**src/rtl/gaze_sched.sv**
```systemverilog
// Gaze direction scheduler: manual jog requests take priority over an automatic
// right/down/left/up raster scan that starts after a programmable idle period.
`timescale 1ns/1ps
module gaze_sched #(
    parameter int unsigned IDLE_MS = 2000,
    parameter int unsigned STEP_MS = 20,
    parameter int unsigned STEP_N  = 16
) (
    input  logic       clk,
    input  logic       rst,
    input  logic       tick_1khz,
    input  logic       auto_en,
    input  logic       man_left,
    input  logic       man_right,
    input  logic       man_up,
    input  logic       man_down,
    output logic       left_dir,
    output logic       right_dir,
    output logic       up_dir,
    output logic       down_dir,
    output logic [1:0] mode,
    output logic [1:0] scan_leg
);
    localparam int unsigned IW = $clog2(IDLE_MS + 1);
    localparam int unsigned TW = $clog2(STEP_MS + 1);
    localparam int unsigned SW = $clog2(STEP_N + 1);
    localparam logic [IW-1:0] IdleLast = IW'(IDLE_MS - 1);
    localparam logic [TW-1:0] TickLast = TW'(STEP_MS - 1);
    localparam logic [SW-1:0] StepLast = SW'(STEP_N - 1);

    typedef enum logic [1:0] {StIdle = 2'b00, StManual = 2'b01, StScan = 2'b10} state_e;

    state_e        state_q, state_d;
    logic [3:0]    man_s1_q, man_s2_q;   // {left, right, up, down}
    logic [IW-1:0] idle_cnt_q, idle_cnt_d;
    logic [TW-1:0] tick_cnt_q, tick_cnt_d;
    logic [SW-1:0] step_cnt_q, step_cnt_d;
    logic [1:0]    leg_q, leg_d;
    logic [3:0]    dir_q, dir_d;         // {left, right, up, down}
    logic          manual;
    logic [3:0]    man_dir;
    logic [3:0]    leg_dir;

    assign manual  = |man_s2_q;
    // Opposing requests on one axis cancel that axis only.
    assign man_dir = {man_s2_q[3] & ~man_s2_q[2], man_s2_q[2] & ~man_s2_q[3],
                      man_s2_q[1] & ~man_s2_q[0], man_s2_q[0] & ~man_s2_q[1]};

    always_comb begin
        leg_dir = 4'b0000;
        unique case (leg_q)
            2'd0: leg_dir = 4'b0100;
            2'd1: leg_dir = 4'b0001;
            2'd2: leg_dir = 4'b1000;
            2'd3: leg_dir = 4'b0010;
            default: leg_dir = 4'b0000;
        endcase
    end

    always_ff @(posedge clk) begin
        if (rst) begin
            state_q <= StIdle;
        end else begin
            state_q <= state_d;
        end
    end

    always_comb begin
        state_d = state_q;
        unique case (state_q)
            StIdle: begin
                if (manual) begin
                    state_d = StManual;
                end else if (tick_1khz && auto_en && idle_cnt_q == IdleLast) begin
                    state_d = StScan;
                end
            end
            StManual: if (!manual) state_d = StIdle;
            StScan: begin
                if (manual) begin
                    state_d = StManual;
                end else if (!auto_en) begin
                    state_d = StIdle;
                end
            end
            default: state_d = StIdle;
        endcase
    end

    always_comb begin
        idle_cnt_d = idle_cnt_q;
        tick_cnt_d = tick_cnt_q;
        step_cnt_d = step_cnt_q;
        leg_d      = leg_q;
        dir_d      = 4'b0000;
        unique case (state_q)
            StIdle: begin
                tick_cnt_d = '0;
                step_cnt_d = '0;
                if (manual) begin
                    idle_cnt_d = idle_cnt_q;
                end else if (!auto_en) begin
                    idle_cnt_d = '0;
                end else if (tick_1khz) begin
                    if (idle_cnt_q == IdleLast) begin
                        idle_cnt_d = '0;
                        leg_d      = 2'd0;
                    end else begin
                        idle_cnt_d = idle_cnt_q + IW'(1);
                    end
                end
            end
            StManual: begin
                if (!manual) begin
                    idle_cnt_d = '0;
                    tick_cnt_d = '0;
                end else if (tick_1khz) begin
                    // Pulse on the tick where the count sits at zero, i.e. the first one.
                    if (tick_cnt_q == '0) dir_d = man_dir;
                    tick_cnt_d = (tick_cnt_q == TickLast) ? '0 : tick_cnt_q + TW'(1);
                end
            end
            StScan: begin
                if (manual) begin
                    tick_cnt_d = '0;
                end else if (!auto_en) begin
                    idle_cnt_d = '0;
                    tick_cnt_d = '0;
                end else if (tick_1khz) begin
                    if (tick_cnt_q == TickLast) begin
                        tick_cnt_d = '0;
                        dir_d      = leg_dir;
                        if (step_cnt_q == StepLast) begin
                            step_cnt_d = '0;
                            leg_d      = leg_q + 2'd1;
                        end else begin
                            step_cnt_d = step_cnt_q + SW'(1);
                        end
                    end else begin
                        tick_cnt_d = tick_cnt_q + TW'(1);
                    end
                end
            end
            default: begin
                idle_cnt_d = '0;
                tick_cnt_d = '0;
                step_cnt_d = '0;
                leg_d      = 2'd0;
            end
        endcase
    end

    always_ff @(posedge clk) begin
        if (rst) begin
            man_s1_q   <= 4'b0000;
            man_s2_q   <= 4'b0000;
            idle_cnt_q <= '0;
            tick_cnt_q <= '0;
            step_cnt_q <= '0;
            leg_q      <= 2'd0;
            dir_q      <= 4'b0000;
        end else begin
            man_s1_q   <= {man_left, man_right, man_up, man_down};
            man_s2_q   <= man_s1_q;
            idle_cnt_q <= idle_cnt_d;
            tick_cnt_q <= tick_cnt_d;
            step_cnt_q <= step_cnt_d;
            leg_q      <= leg_d;
            dir_q      <= dir_d;
        end
    end

    assign {left_dir, right_dir, up_dir, down_dir} = dir_q;
    assign mode     = state_q;
    assign scan_leg = leg_q;

endmodule

```
**config.mk**
```make
export PLATFORM = asap7
export DESIGN_NAME = gaze_sched
export DESIGN_NICKNAME = d
export VERILOG_FILES = /design/src/rtl/gaze_sched.sv
export SDC_FILE = /design/constraint.sdc
export NUM_CORES = 1
export LEC_CHECK = 0
export BUFFER_PORTS_ARGS = -buffer_cell BUFx2_ASAP7_75t_R
export CAP_MARGIN = 20
export CORE_UTILIZATION = 59
export CORNER = TC
export CTS_CLUSTER_DIAMETER = 30
export DETAILED_ROUTE_END_ITERATION = 6
export PLACE_DENSITY = 0.84
export SYNTH_ARGS = -nofsm -noshare
export SYNTH_HDL_FRONTEND = slang
export SYNTH_SLANG_ARGS = --single-unit
```
**constraint.sdc**
```tcl
# times in ps, capacitances in fF
create_clock -name clk -period 360 [get_ports clk]
set_clock_uncertainty 20 [all_clocks]
set_input_delay 36 -clock clk [delete_from_list [all_inputs] [get_ports clk]]
set_output_delay 36 -clock clk [all_outputs]
set_load 2 [all_outputs]
```
Yosys cells after proc, flatten, opt, wreduce, memory -nomap -nowiden
Cells that the tools add are included.
W data, S select, Z words.

word-level totals
  flip-flop bits (word level) = 37
  bits of input ports = 8
  output and inout bits = 8

operators by class
  add/sub/neg operators = 4
  equality and inequality tests = 22
  multiplexer cells = 45
  bitwise gates (word level) = 9
  reduce and logical (&&, ||, !) cells = 10

operator list
  operator                 number
  $mux W11                 7
  $mux W5                  10
  $pmux W11 S3             1
  $mux W2                  14
  $mux W4                  7
  $ne A2 B2 Y1 const B     11
  $pmux W5 S2              2
  $pmux W4 S4              1
  $pmux W2 S3              2
  $add A11 B1 Y11 const B  1
  $eq A11 B11 Y1 const B   1
  $add A5 B1 Y5 const B    2
  $reduce_and A10 Y1       1
  $reduce_and A5 Y1        2
  $ne A3 B3 Y1 const B     3
  $pmux W4 S2              1
  $eq A2 B2 Y1 const B     3
  $eq A5 B4 Y1 const B     1
  $eq A5 B5 Y1 const B     1
  $logic_not A5 Y1         1
  $not A1 Y1               5
  $and A1 B1 Y1            4
  $eq A2 B1 Y1 const B     2
  $logic_not A2 Y1         2
  4 further kinds          5

Depth between registers and ports, before layout
Gate-level depths: netlist of the first run.

  depth after elaboration = 7
  gate-level depth with buffers = 6
  depth with buffers taken out = 5

Worst setup path before layout of the first run
OpenSTA, ideal clock, no wires.

  kind = register to register
  start = register idle_cnt_q[1]
  end = register leg_q[1], in the netlist scan_leg[1]
  library setup time = 6.3 ps
  data arrival time = 288.6 ps
  slack = 45.1 ps
  cell stages (with the launch flop) = 6
  path buffers = 0
  period minus slack after synthesis = 314.9 ps
  cell sequence = DFFHQNx1 OR4x1 OR5x1 OA211x2 OR4x1 AO32x1

on the way
  word-level cells in the longest chain between the ends = 3

RTL lines
  element                              line  RTL
  start, declared                      35    logic [IW-1:0] idle_cnt_q, idle_cnt_d;
  start signal, assigned               165   idle_cnt_q <= idle_cnt_d;
  $eq A11 B11 Y1                       105   if (idle_cnt_q == IdleLast) begin
  $ne A2 B2 Y1 (no source line)        --
  $reduce_and A10 Y1 (no source line)  --
  end signal, assigned                 168   leg_q <= leg_d;
  end, declared                        38    logic [1:0] leg_q, leg_d;

No other way between the ends.
A chain may end at the register's enable or synchronous reset.

Worst setup path in the final report of the first run
  start = register idle_cnt_q[2]
  end = register leg_q[1], in the netlist scan_leg[1]

The elaborated chain is that of the path after synthesis.

==> summary.txt, run 1 <==
Logic synthesis
  • Simple-gate share of the synthesized area: 31.9%
  • Compound-Gate Fraction of Synth Area: 18.1%
  • XOR/XNOR Fraction of Synth Area: 3.56%
  • Synth Warn #: 1
  • Syn nets: 223
  • Largest cells by area after synthesis: DFFHQNx1 40%, AND2x2 7.4%, AND3x1 5.5%
  • Adder-cell area share of the yosys netlist: 0%
  • Syn Std Cell Area: 27.0 um^2
  • Largest family of logic cells by synthesized area: simple AND/OR/NAND/NOR gates
  • Post-synth top area share: 39.9%
  • Area leader, netlist: DFFHQNx1
  • Yosys cell types: 28
  • Mean Syn Cell Area: 0.126 um^2
  • Yosys reg bits: 37
  • Register area share after synthesis: 39.9%
  • Cells after Synth: 215

Placement
  • GP Congestion: 0.515
  • Dpl hpwl: 315 um
  • Number of I/O port buffers: 15
  • Cell Area, Placed: 29.3 um^2
  • Placed Cells: 275

Floorplanning
  • Row Count: 24
  • Initial core utilization: 62.3%
  • Die ar.: 76.9 um^2
  • I/O pin cnt: 16
  • Core Area: 43.4 um^2
  • Die Y-Extent: 8.77 um
  • Die X: 8.77 um

STA
  • Final hold viol count: 0
  • RSZ-0062 raised after global routing: no
  • Normalized max-slew margin: 65.6%
  • Fmax: 3150 MHz
  • Pins Over Slew Limit: 0
  • Setup TNS: 0 ps
  • Final worst path period need: 317 ps
  • Final Setup Violations: 0
  • Final period util: 88.1%
  • Tightest Pin Transition: 110 ps

Global routing
  • Grt ovf: 0
  • Largest net degree at the start of global routing: 17
  • Total Routing Usage GR: 7.38%
  • Vias in the first global route: 1843
  • Global-route wire length before repair: 737 um

Route
  • Routed WL: 429 um
  • M3 routed WL: 217 um
  • Initial drt markers: 49
  • DR WL M4: 37 um
  • Routed Antenna Nets: 0
  • Vias per std cell: 6.51
  • Drt pass-1 iters: 4
  • Vias: 1902
  • Drt wl/cell: 1.47 um
  • M2 wire length: 162 um
  • Max layer used: M5
  • DRC: 0

Worst setup path
  • Required @ worst endpoint: 396 ps
  • Crit path from: idle_cnt_q[2]
  • Worst reg2reg path endpoint: scan_leg[1]
  • Depth of the most critical reg-to-reg path: 5
  • Worst Setup Start Kind: register
  • Worst setup EP type: register
  • Critical Path Sink: scan_leg[1]
  • R2r setup slk: 43 ps
  • Reg2Reg Launch Point: idle_cnt_q[2]
  • Worst Path Class, Setup: reg2reg
  • Largest fanout on the critical path: 8
  • Crit path DAT: 353 ps

Layout
  • Fin nets: 251
  • Area growth syn-to-layout: 15.5%
  • Post-Layout Cell Count: 292
  • Diode count: 0
  • Design area: 31.2 um^2
  • Fraction of final layout cells sized beyond drive strength 1: 37.7%
  • Utilization after layout: 71.9%

Hold path
  • Hold WC Path Type: in2reg

Clock network
  • Post-cts gate resize count: 0
  • H-Tree Depth: 2
  • Total setup buffers inserted after CTS: 0
  • Clk buf depth: 2
  • Clock Latency Late Sink: 54 ps
  • CTS Buf Count: 5
  • CTS tree: built
  • CTS clk-pin slew, worst paths: 36 ps
  • Root Driver: BUFx2
  • Total clock sinks: 37

Pwr
  • Leakage: 28.4 nW
  • VDD IR max: 2.31 mV
  • Total design power: 0.267 mW
  • PD cells: 8560 mW/mm^2

Flow run
  • Max-Cap Viols: 0

Run status
  • Status: finished clean
==> per-layer routing <==
metal | up-vias | global-route usage, %
M6 | 0 | 0
M2 | 993 | 15.0
M3 | 91 | 15.3
M1 | 803 | -
M7 | - | 0
M5 | 0 | 2.64
M4 | 15 | 2.84
==> synthesized netlist by cell type <==
master    count
INVx2         1
OA22x2        1
AO21x1        4
OA211x2       4
NOR3x1        1
INVx1        29
DFFHQNx1     37
OAI22x1       3
AOI211x1      1
XOR2x2        3
AO22x1        1
AOI21x1       2
OR4x1         5
XNOR2x2       3
AO33x2        4
NOR2x1       12
BUFx2         6
AND5x1        2
OR5x1         3
NAND2x1       9
AO32x1        3
AND3x1       17
OR3x1        10
OA21x2       14
AND2x2       23
OR2x2         4
OAI21x1       5
AND4x1        8
==> logic make-up after synthesis <==
kind of cell	Yosys count
and+or+nand+nor	94
AOI/OAI and AO/OA	42
DFF	37
buffers and inverters	36
xor gates and xnor gates	6
==> where the power goes <==
group | internal, mW | switching [mW]
clock | 0.0647 | 0.0421
combinational | 0.0155 | 0.0184
sequential | 0.123 | 0.00302
==> registers in the layout (all words and copies together) (netlist names) <==
| signal | count |
|---|---|
| mode | 2 |
| man_s2_q | 4 |
| man_s1_q | 4 |
| step_cnt_q | 5 |
| scan_leg | 2 |
| dir_q | 4 |
| tick_cnt_q | 5 |
| idle_cnt_q | 11 |
==> critical path, stage by stage (launching register included) <==
cell and delay (ps):
DFFHQNx1 68, OR4x1 51, OR5x1 69, OA211x2 47
OR4x1 35, AO32x1 30
==> worst min path at each step <==
stage                      from            end  slack, ps  cells past startpoint
finish                tick_1khz  tick_cnt_q[1]          3                      3
CTS                   tick_1khz  tick_cnt_q[1]          3                      3
global route          tick_1khz  tick_cnt_q[1]          2                      3
global placement    man_s1_q[2]    man_s2_q[2]         29                      1
detailed placement  man_s1_q[1]    man_s2_q[1]         30                      1
floorplan              man_down    man_s1_q[0]         22                      1
==> cell usage in the layout (no fill, tap or decap), drive strengths merged, types with 2 or more instances in the layout <==
cell	Yosys	routed
DFFHQN	37	37
BUF	6	35
INV	30	30
AND2	23	23
AND3	17	17
OA21	14	14
NOR2	12	12
OR3	10	10
NAND2	9	9
AND4	8	8
OR4	5	5
OAI21	5	5
OA211	4	4
AO33	4	4
OR2	4	4
AO21	4	4
OAI22	3	3
OR5	3	3
XNOR2	3	3
XOR2	3	3
AO32	3	3
AND5	2	2
AOI21	2	2
==> per-stage QoR <==
step / setup WS [ps] / hold slack (ps)
2_1_floorplan: 45.1 / 22.0
3_3_place_gp: 48.0 / 28.8
3_5_place_dp: 46.7 / 29.9
4_1_cts: 44.6 / 2.82
5_1_grt: 35.3 / 1.58
6_report: 42.7 / 2.60
==> final cells by class <==
cell class                 count  area [um^2]
multi-input combinational    142         14.5
fill                         249         12.2
sequential                    37         10.8
timing repair buffer          27         2.01
tap                           48         1.40
inverter                      30         1.33
clock buffer                   8         1.21
==> what timing repair did <==
action,in CTS,in global routing
hold buffers,9,0
setup endpoints to repair,0,0
endpoints found under the hold margin,9,0
(Power assumes the default switching activity.)
==> run 2: changes to the inputs <==
--- a/config.mk
+++ b/config.mk
@@ -16,2 +16,3 @@
 export SYNTH_HDL_FRONTEND = slang
 export SYNTH_SLANG_ARGS = --single-unit
+export TNS_END_PERCENT = 50
==> constraint.sdc (replaced) <==
# times in ps, capacitances in fF
create_clock -name clk -period 360 [get_ports clk]
set_clock_uncertainty 20 [all_clocks]
set_input_delay 0 -clock clk [delete_from_list [all_inputs] [get_ports clk]]
set_output_delay 0 -clock clk [all_outputs]
set_load 2 [all_outputs]
==> run 2 against run 1 <==
Net effect:
- non-clock buffer count is 16 higher
- via count is 5.0% higher
- die area stayed put
- critical path type unchanged
- critical endpoint is now scan_leg[0]
==> summary.txt, run 2 (synthesis gave the netlist of run 1 again) <==
STA
  • RSZ-0062 raised after global routing: no (unchanged)
  • Normalized max-slew margin: 66.1% (was 65.6%)
  • Fmax: 3140 MHz (was 3150 MHz)
  • Final hold viol count: 0 (unchanged)
  • Final period util: 88.4% (was 88.1%)
  • Final Setup Violations: 0 (unchanged)
  • Final worst path period need: 318 ps (was 317 ps)
  • Tightest Pin Transition: 108 ps (was 110 ps)
  • Pins Over Slew Limit: 0 (unchanged)
  • Setup TNS: 0 ps (unchanged)

Placement
  • Dpl hpwl: 315 um (unchanged)
  • Placed Cells: 275 (unchanged)
  • Cell Area, Placed: 29.3 um^2 (unchanged)
  • Number of I/O port buffers: 15 (unchanged)
  • GP Congestion: 0.515 (unchanged)

Worst setup path
  • Reg2Reg Launch Point: idle_cnt_q[2] (unchanged)
  • Worst reg2reg path endpoint: scan_leg[0] (was scan_leg[1])
  • Worst setup EP type: register (unchanged)
  • Worst Setup Start Kind: register (unchanged)
  • Largest fanout on the critical path: 8 (unchanged)
  • Required @ worst endpoint: 381 ps (was 396 ps)
  • Depth of the most critical reg-to-reg path: 5 (unchanged)
  • R2r setup slk: 42 ps (was 43 ps)
  • Crit path DAT: 339 ps (was 353 ps)
  • Crit path from: idle_cnt_q[2] (unchanged)
  • Worst Path Class, Setup: reg2reg (unchanged)

Clock network
  • Clock Latency Late Sink: 54 ps (about the same)
  • Post-cts gate resize count: 0 (unchanged)
  • CTS Buf Count: 5 (unchanged)
  • Root Driver: BUFx2 (unchanged)
  • Total clock sinks: 37 (unchanged)
  • CTS clk-pin slew, worst paths: 37 ps (was 36 ps)
  • H-Tree Depth: 2 (unchanged)
  • CTS tree: built (unchanged)
  • Clk buf depth: 2 (unchanged)

Global routing
  • GR peak layer: M3 (unchanged)
  • GR Layer Usage M3: 16.7% (was 15.3%)
  • GR Layer Usage M4: 2.73% (was 2.84%)
  • Largest net degree at the start of global routing: 17 (unchanged)
  • Vias in the first global route: 1926 (was 1843)
  • Global-route wire length before repair: 783 um (was 737 um)
  • Grt ovf: 0 (unchanged)
  • GRT M2 Usage: 15.8% (was 15.0%)
  • Total Routing Usage GR: 7.85% (was 7.38%)

Route
  • Drt pass-1 iters: 4 (unchanged)
  • Vias: 1998 (was 1902)
  • Routed WL: 456 um (was 429 um)
  • Initial drt markers: 59 (was 49)
  • Drt wl/cell: 1.48 um (was 1.47 um)
  • DRC: 0 (unchanged)
  • Vias per std cell: 6.49 (was 6.51)
  • Routed Antenna Nets: 0 (unchanged)

Layout
  • Most frequent cells in the layout: 45 x BUFx2, 37 x DFFHQNx1, 29 x INVx1, 23 x AND2x2, 17 x AND3x1 (was 37 x DFFHQNx1, 29 x INVx1, 29 x BUFx2, 23 x AND2x2, 17 x AND3x1)
  • Design area: 32.4 um^2 (was 31.2 um^2)
  • Max reg flops: 11 (unchanged)
  • Fraction of final layout cells sized beyond drive strength 1: 41.5% (was 37.7%)
  • Layout filler cell count: 248 (was 249)
  • Top Registers: idle_cnt_q x11, step_cnt_q x5, tick_cnt_q x5 (unchanged)
  • Fin nets: 267 (was 251)
  • Most common cell after layout, fill and taps aside: BUFx2 (was DFFHQNx1)
  • Utilization after layout: 74.6% (was 71.9%)
  • Area growth syn-to-layout: 19.8% (was 15.5%)
  • Post-Layout Cell Count: 308 (was 292)
  • Biggest register: idle_cnt_q (unchanged)
  • Diode count: 0 (unchanged)

Pwr
  • Sequential Power Share: 46.7% (was 47.3%)
  • VDD IR max: 2.32 mV (was 2.31 mV)
  • Net Sw Frac: 24.0% (was 23.8%)
  • Gate power share: 13.6% (was 12.7%)
  • PD cells: 8360 mW/mm^2 (was 8560 mW/mm^2)
  • Clk pwr share: 39.6% (was 40.0%)
  • Total design power: 0.271 mW (was 0.267 mW)
  • Pint: 0.206 mW (was 0.204 mW)
  • Leakage: 29.6 nW (was 28.4 nW)
  • Switch Pwr: 0.0648 mW (was 0.0635 mW)

Floorplanning
  • Initial core utilization: 62.3% (unchanged)
  • Die Y-Extent: 8.77 um (unchanged)
  • Row Count: 24 (unchanged)
  • Die X: 8.77 um (unchanged)
  • Die ar.: 76.9 um^2 (unchanged)
  • I/O pin cnt: 16 (unchanged)
  • Core Area: 43.4 um^2 (unchanged)

Flow run
  • Max-Cap Viols: 0 (unchanged)

Hold path
  • Hold depth: 5 (was 3)
  • Worst Hold Path EP: tick_cnt_q[1] (unchanged)
  • Hold WC Path Type: in2reg (unchanged)
  • Hold path start: tick_1khz (unchanged)

Run status
  • Status: finished clean (unchanged)
-- run 2: worst max-delay path by stage --
| stage | to | slack [ps] | cells past startpoint |
|---|---|---|---|
| 6_report | scan_leg[0] | 42 | 5 |
| 5_1_grt | scan_leg[0] | 35 | 5 |
| 3_5_place_dp | scan_leg[1] | 47 | 5 |
| 2_1_floorplan | scan_leg[1] | 45 | 5 |
| 4_1_cts | scan_leg[0] | 45 | 5 |
| 3_3_place_gp | scan_leg[1] | 48 | 5 |
-- run 2: what timing repair did --
| action | 4_1_cts | 5_1_grt |
|---|---|---|
| hold endpoints to repair | 23 | 0 |
| hold buffers | 25 | 0 |
| setup buffers | 0 | 0 |
-- run 2: worst max-delay path: stages, from the launching register on --
cell	delay [ps]
DFFHQNx1	68
OR4x1	50
OR5x1	69
OA211x2	47
OR4x1	40
OAI21x1	9
-- run 2: final cells by class --
| type | instances | area (um^2) | area share (%) |
|---|---|---|---|
| clock buffer | 8 | 1.21 | 3.74 |
| inverter | 30 | 1.33 | 4.10 |
| multi-input combinational | 142 | 14.5 | 44.7 |
| sequential | 37 | 10.8 | 33.3 |
| tap | 48 | 1.40 | 4.32 |
| timing repair buffer | 43 | 3.18 | 9.82 |
-- run 2: per-layer routing --
layer | wire [um] | vias up
M1 | - | 835
M2 | 173 | 1058
M3 | 234 | 90
M4 | 34 | 15
M5 | 14 | 0
M6 | 0 | 0
M7 | 0 | -
-- run 2: power groups by stage --
stage	sequential, mW	combinational (mW)	clock, mW
finish	0.126	0.0369	0.107
global route	0.127	0.0387	0.111
CTS	0.126	0.0367	0.107
detailed placement	0.132	0.0321	0
global placement	0.132	0.0321	0
floorplan	0.131	0.0276	0
-- run 2: through the flow --
step                      hold WS [ps]  setup WS [ps]
final                             1.99           41.9
after CTS                         2.02           44.6
after detailed placement          2.79           46.7
after floorplan                  -14.0           45.1
after global routing              2.07           34.8
after global placement            2.60           48.0
==> run 3: changes to the inputs <==
Clock period 360 ps to 365 ps, I/O delays scaled along.
==> run 3 against run 2 <==
Net effect:
- maximum frequency decreased by 4.9%
- die area unchanged
- worst hold slack got worse by 0.12 ps
- global-route usage decreased by 0.25 points
- design area decreased by 2.3%
- flip-flop and latch count unchanged
- first-iteration DRC count decreased by 68%
- via count decreased by 0.25%
- largest power group unchanged
==> summary.txt, run 3 (synthesis gave the netlist of run 1 again) <==
Worst setup path
  • Critical-path cell list: OR4x1 > OR5x1 > OA211x2 > OR4x1 > AO32x1 (was OR4x1 > OR5x1 > OA211x2 > OR4x1 > OAI21x1)
  • Top delay family on crit path: simple AND/OR/NAND/NOR gates (unchanged)
  • Worst setup EP type: register (unchanged)
  • Largest fanout on the critical path: 8 (unchanged)
  • CP most frequent cell: OR4x1 (unchanged)
  • Worst Setup Start Kind: register (unchanged)
  • Delay of the slowest cell on the worst path: 75 ps (was 69 ps)
  • Worst path bufs/invs: 0 (unchanged)
  • Worst path slowest cell: DFFHQNx1 (was OR5x1)
  • Worst Path Class, Setup: reg2reg (unchanged)
  • Crit path DAT: 369 ps (was 339 ps)
  • Required @ worst endpoint: 399 ps (was 381 ps)

STA
  • RSZ-0062 raised after global routing: no (unchanged)
  • Setup TNS: 0 ps (unchanged)
  • Tightest Pin Transition: 114 ps (was 108 ps)
  • Final hold viol count: 0 (unchanged)
  • Fmax: 2990 MHz (was 3140 MHz)
  • Final worst path period need: 335 ps (was 318 ps)
  • Final period util: 91.7% (was 88.4%)
  • Final setup margin: 30.4 ps (was 41.9 ps)
  • Pins Over Slew Limit: 0 (unchanged)
  • Final Setup Violations: 0 (unchanged)
  • Normalized max-slew margin: 64.4% (was 66.1%)

Layout
  • Design area: 31.6 um^2 (was 32.4 um^2)
  • Most frequent cells in the layout: 45 x BUFx2, 37 x DFFHQNx1, 29 x INVx1, 23 x AND2x2, 17 x AND3x1 (unchanged)
  • Max reg flops: 11 (unchanged)
  • Top Registers: idle_cnt_q x11, step_cnt_q x5, tick_cnt_q x5 (unchanged)
  • Diode count: 0 (unchanged)
  • Layout filler cell count: 228 (was 248)
  • Utilization after layout: 72.9% (was 74.6%)
  • Area growth syn-to-layout: 17.0% (was 19.8%)
  • Most common cell after layout, fill and taps aside: BUFx2 (unchanged)
  • Area occupied by multi-input gates: 14.5 um^2 (unchanged)
  • Biggest register: idle_cnt_q (unchanged)
  • Fin nets: 265 (was 267)
  • Fraction of final layout cells sized beyond drive strength 1: 41.1% (was 41.5%)
  • FF+latch area: 10.8 um^2 (unchanged)

Route
  • Drt wl/cell: 1.47 um (was 1.48 um)
  • DR WL M4: 32 um (was 34 um)
  • Drt pass-1 iters: 3 (was 4)
  • M3 routed WL: 230 um (was 234 um)
  • Routed WL: 449 um (was 456 um)
  • DRC: 0 (unchanged)
  • Vias per std cell: 6.51 (was 6.49)
  • Vias: 1993 (was 1998)
  • Routed Antenna Nets: 0 (unchanged)
  • M2 wire length: 175 um (was 173 um)
  • Initial drt markers: 19 (was 59)

Floorplanning
  • I/O pin cnt: 16 (unchanged)
  • Die ar.: 76.9 um^2 (unchanged)
  • Initial core utilization: 62.3% (unchanged)
  • Die X: 8.77 um (unchanged)
  • Core Area: 43.4 um^2 (unchanged)
  • Row Count: 24 (unchanged)
  • Die Y-Extent: 8.77 um (unchanged)

Pwr
  • Pint: 0.157 mW (was 0.206 mW)
  • Gate power share: 15.9% (was 13.6%)
  • Clk pwr share: 28.2% (was 39.6%)
  • Total design power: 0.224 mW (was 0.271 mW)
  • Switch Pwr: 0.0667 mW (was 0.0648 mW)
  • PD cells: 7070 mW/mm^2 (was 8360 mW/mm^2)
  • Sequential Power Share: 56.0% (was 46.7%)
  • VDD IR max: 1.66 mV (was 2.32 mV)
  • Net Sw Frac: 29.8% (was 24.0%)
  • Leakage: 28.2 nW (was 29.6 nW)

Global routing
  • Total Routing Usage GR: 7.60% (was 7.85%)
  • Largest net degree at the start of global routing: 17 (unchanged)
  • Vias in the first global route: 1894 (was 1926)
  • Grt ovf: 0 (unchanged)
  • Global-route wire length before repair: 769 um (was 783 um)

Placement
  • Dpl hpwl: 303 um (was 315 um)
  • Cell Area, Placed: 29.2 um^2 (was 29.3 um^2)
  • GP Congestion: 0.497 (was 0.515)
  • DP Worst Slack: 37.8 ps (was 46.7 ps)
  • Number of I/O port buffers: 15 (unchanged)

Clock network
  • Clock Latency Late Sink: 54 ps (about the same)
  • CTS clk-pin slew, worst paths: 39 ps (was 37 ps)
  • Clk buf depth: 2 (unchanged)
  • Total setup buffers inserted after CTS: 0 (unchanged)
  • CTS Buf Count: 5 (unchanged)
  • CTS tree: built (unchanged)
  • Root Driver: BUFx2 (unchanged)
  • Total clock sinks: 37 (unchanged)
  • H-Tree Depth: 2 (unchanged)

Run status
  • Status: finished clean (unchanged)

Flow run
  • Max-Cap Viols: 0 (unchanged)

Hold path
  • Hold WC Path Type: in2reg (unchanged)
==> run 3: path summary, 6_finish.rpt <==
path	start	end	slack [ps]	cells after the start
min reg2reg	man_s1_q[2]	man_s2_q[2]	26	1
max	idle_cnt_q[1]	scan_leg[1]	30	5
min	tick_1khz	tick_cnt_q[1]	2	5
max reg2reg	idle_cnt_q[1]	scan_leg[1]	30	5
==> run 3: layout make-up <==
class	count	area share (%)
Sequential cell	37	34.1
Timing Repair Buffer	41	9.50
Inverter	30	4.20
Clock inverter	3	0.830
Clock buffer	5	1.15
Tap cell	48	4.43
Multi-Input combinational cell	142	45.8
==> run 3: per-stage QoR <==
stage	cells	hold slack (ps)
floorplan	215	-14.0
global placement	273	2.61
detailed placement	273	2.79
CTS	306	0.399
global route	306	0.499
finish	306	1.86
==> run 3: worst register-to-register path, stage by stage (launching register included) <==
cell and delay [ps]:
DFFHQNx1 75, OR4x1 55, OR5x1 70, OA211x2 49
OR4x1 36, AO32x1 30
==> run 3: layer usage <==
metal,vias to the layer above,global-route usage (%),part of all wire (%)
M7,-,0,0
M6,0,0,0
M5,0,2.13,2.2
M4,13,2.57,7.1
M3,92,15.8,51
M2,1057,16.2,39
M1,831,-,-
==> run 3: power groups by stage <==
stage	clock, mW	sequential, mW	combinational, mW
2_1_floorplan	0	0.129	0.0273
3_3_place_gp	0	0.130	0.0307
3_5_place_dp	0	0.131	0.0307
4_1_cts	0.0637	0.125	0.0352
5_1_grt	0.0668	0.125	0.0370
6_report	0.0630	0.125	0.0355
==> run 3: what timing repair did <==
item	in CTS	in global routing
gates resized for setup	0	0
hold endpoints to repair	23	0
hold buffers	25	0
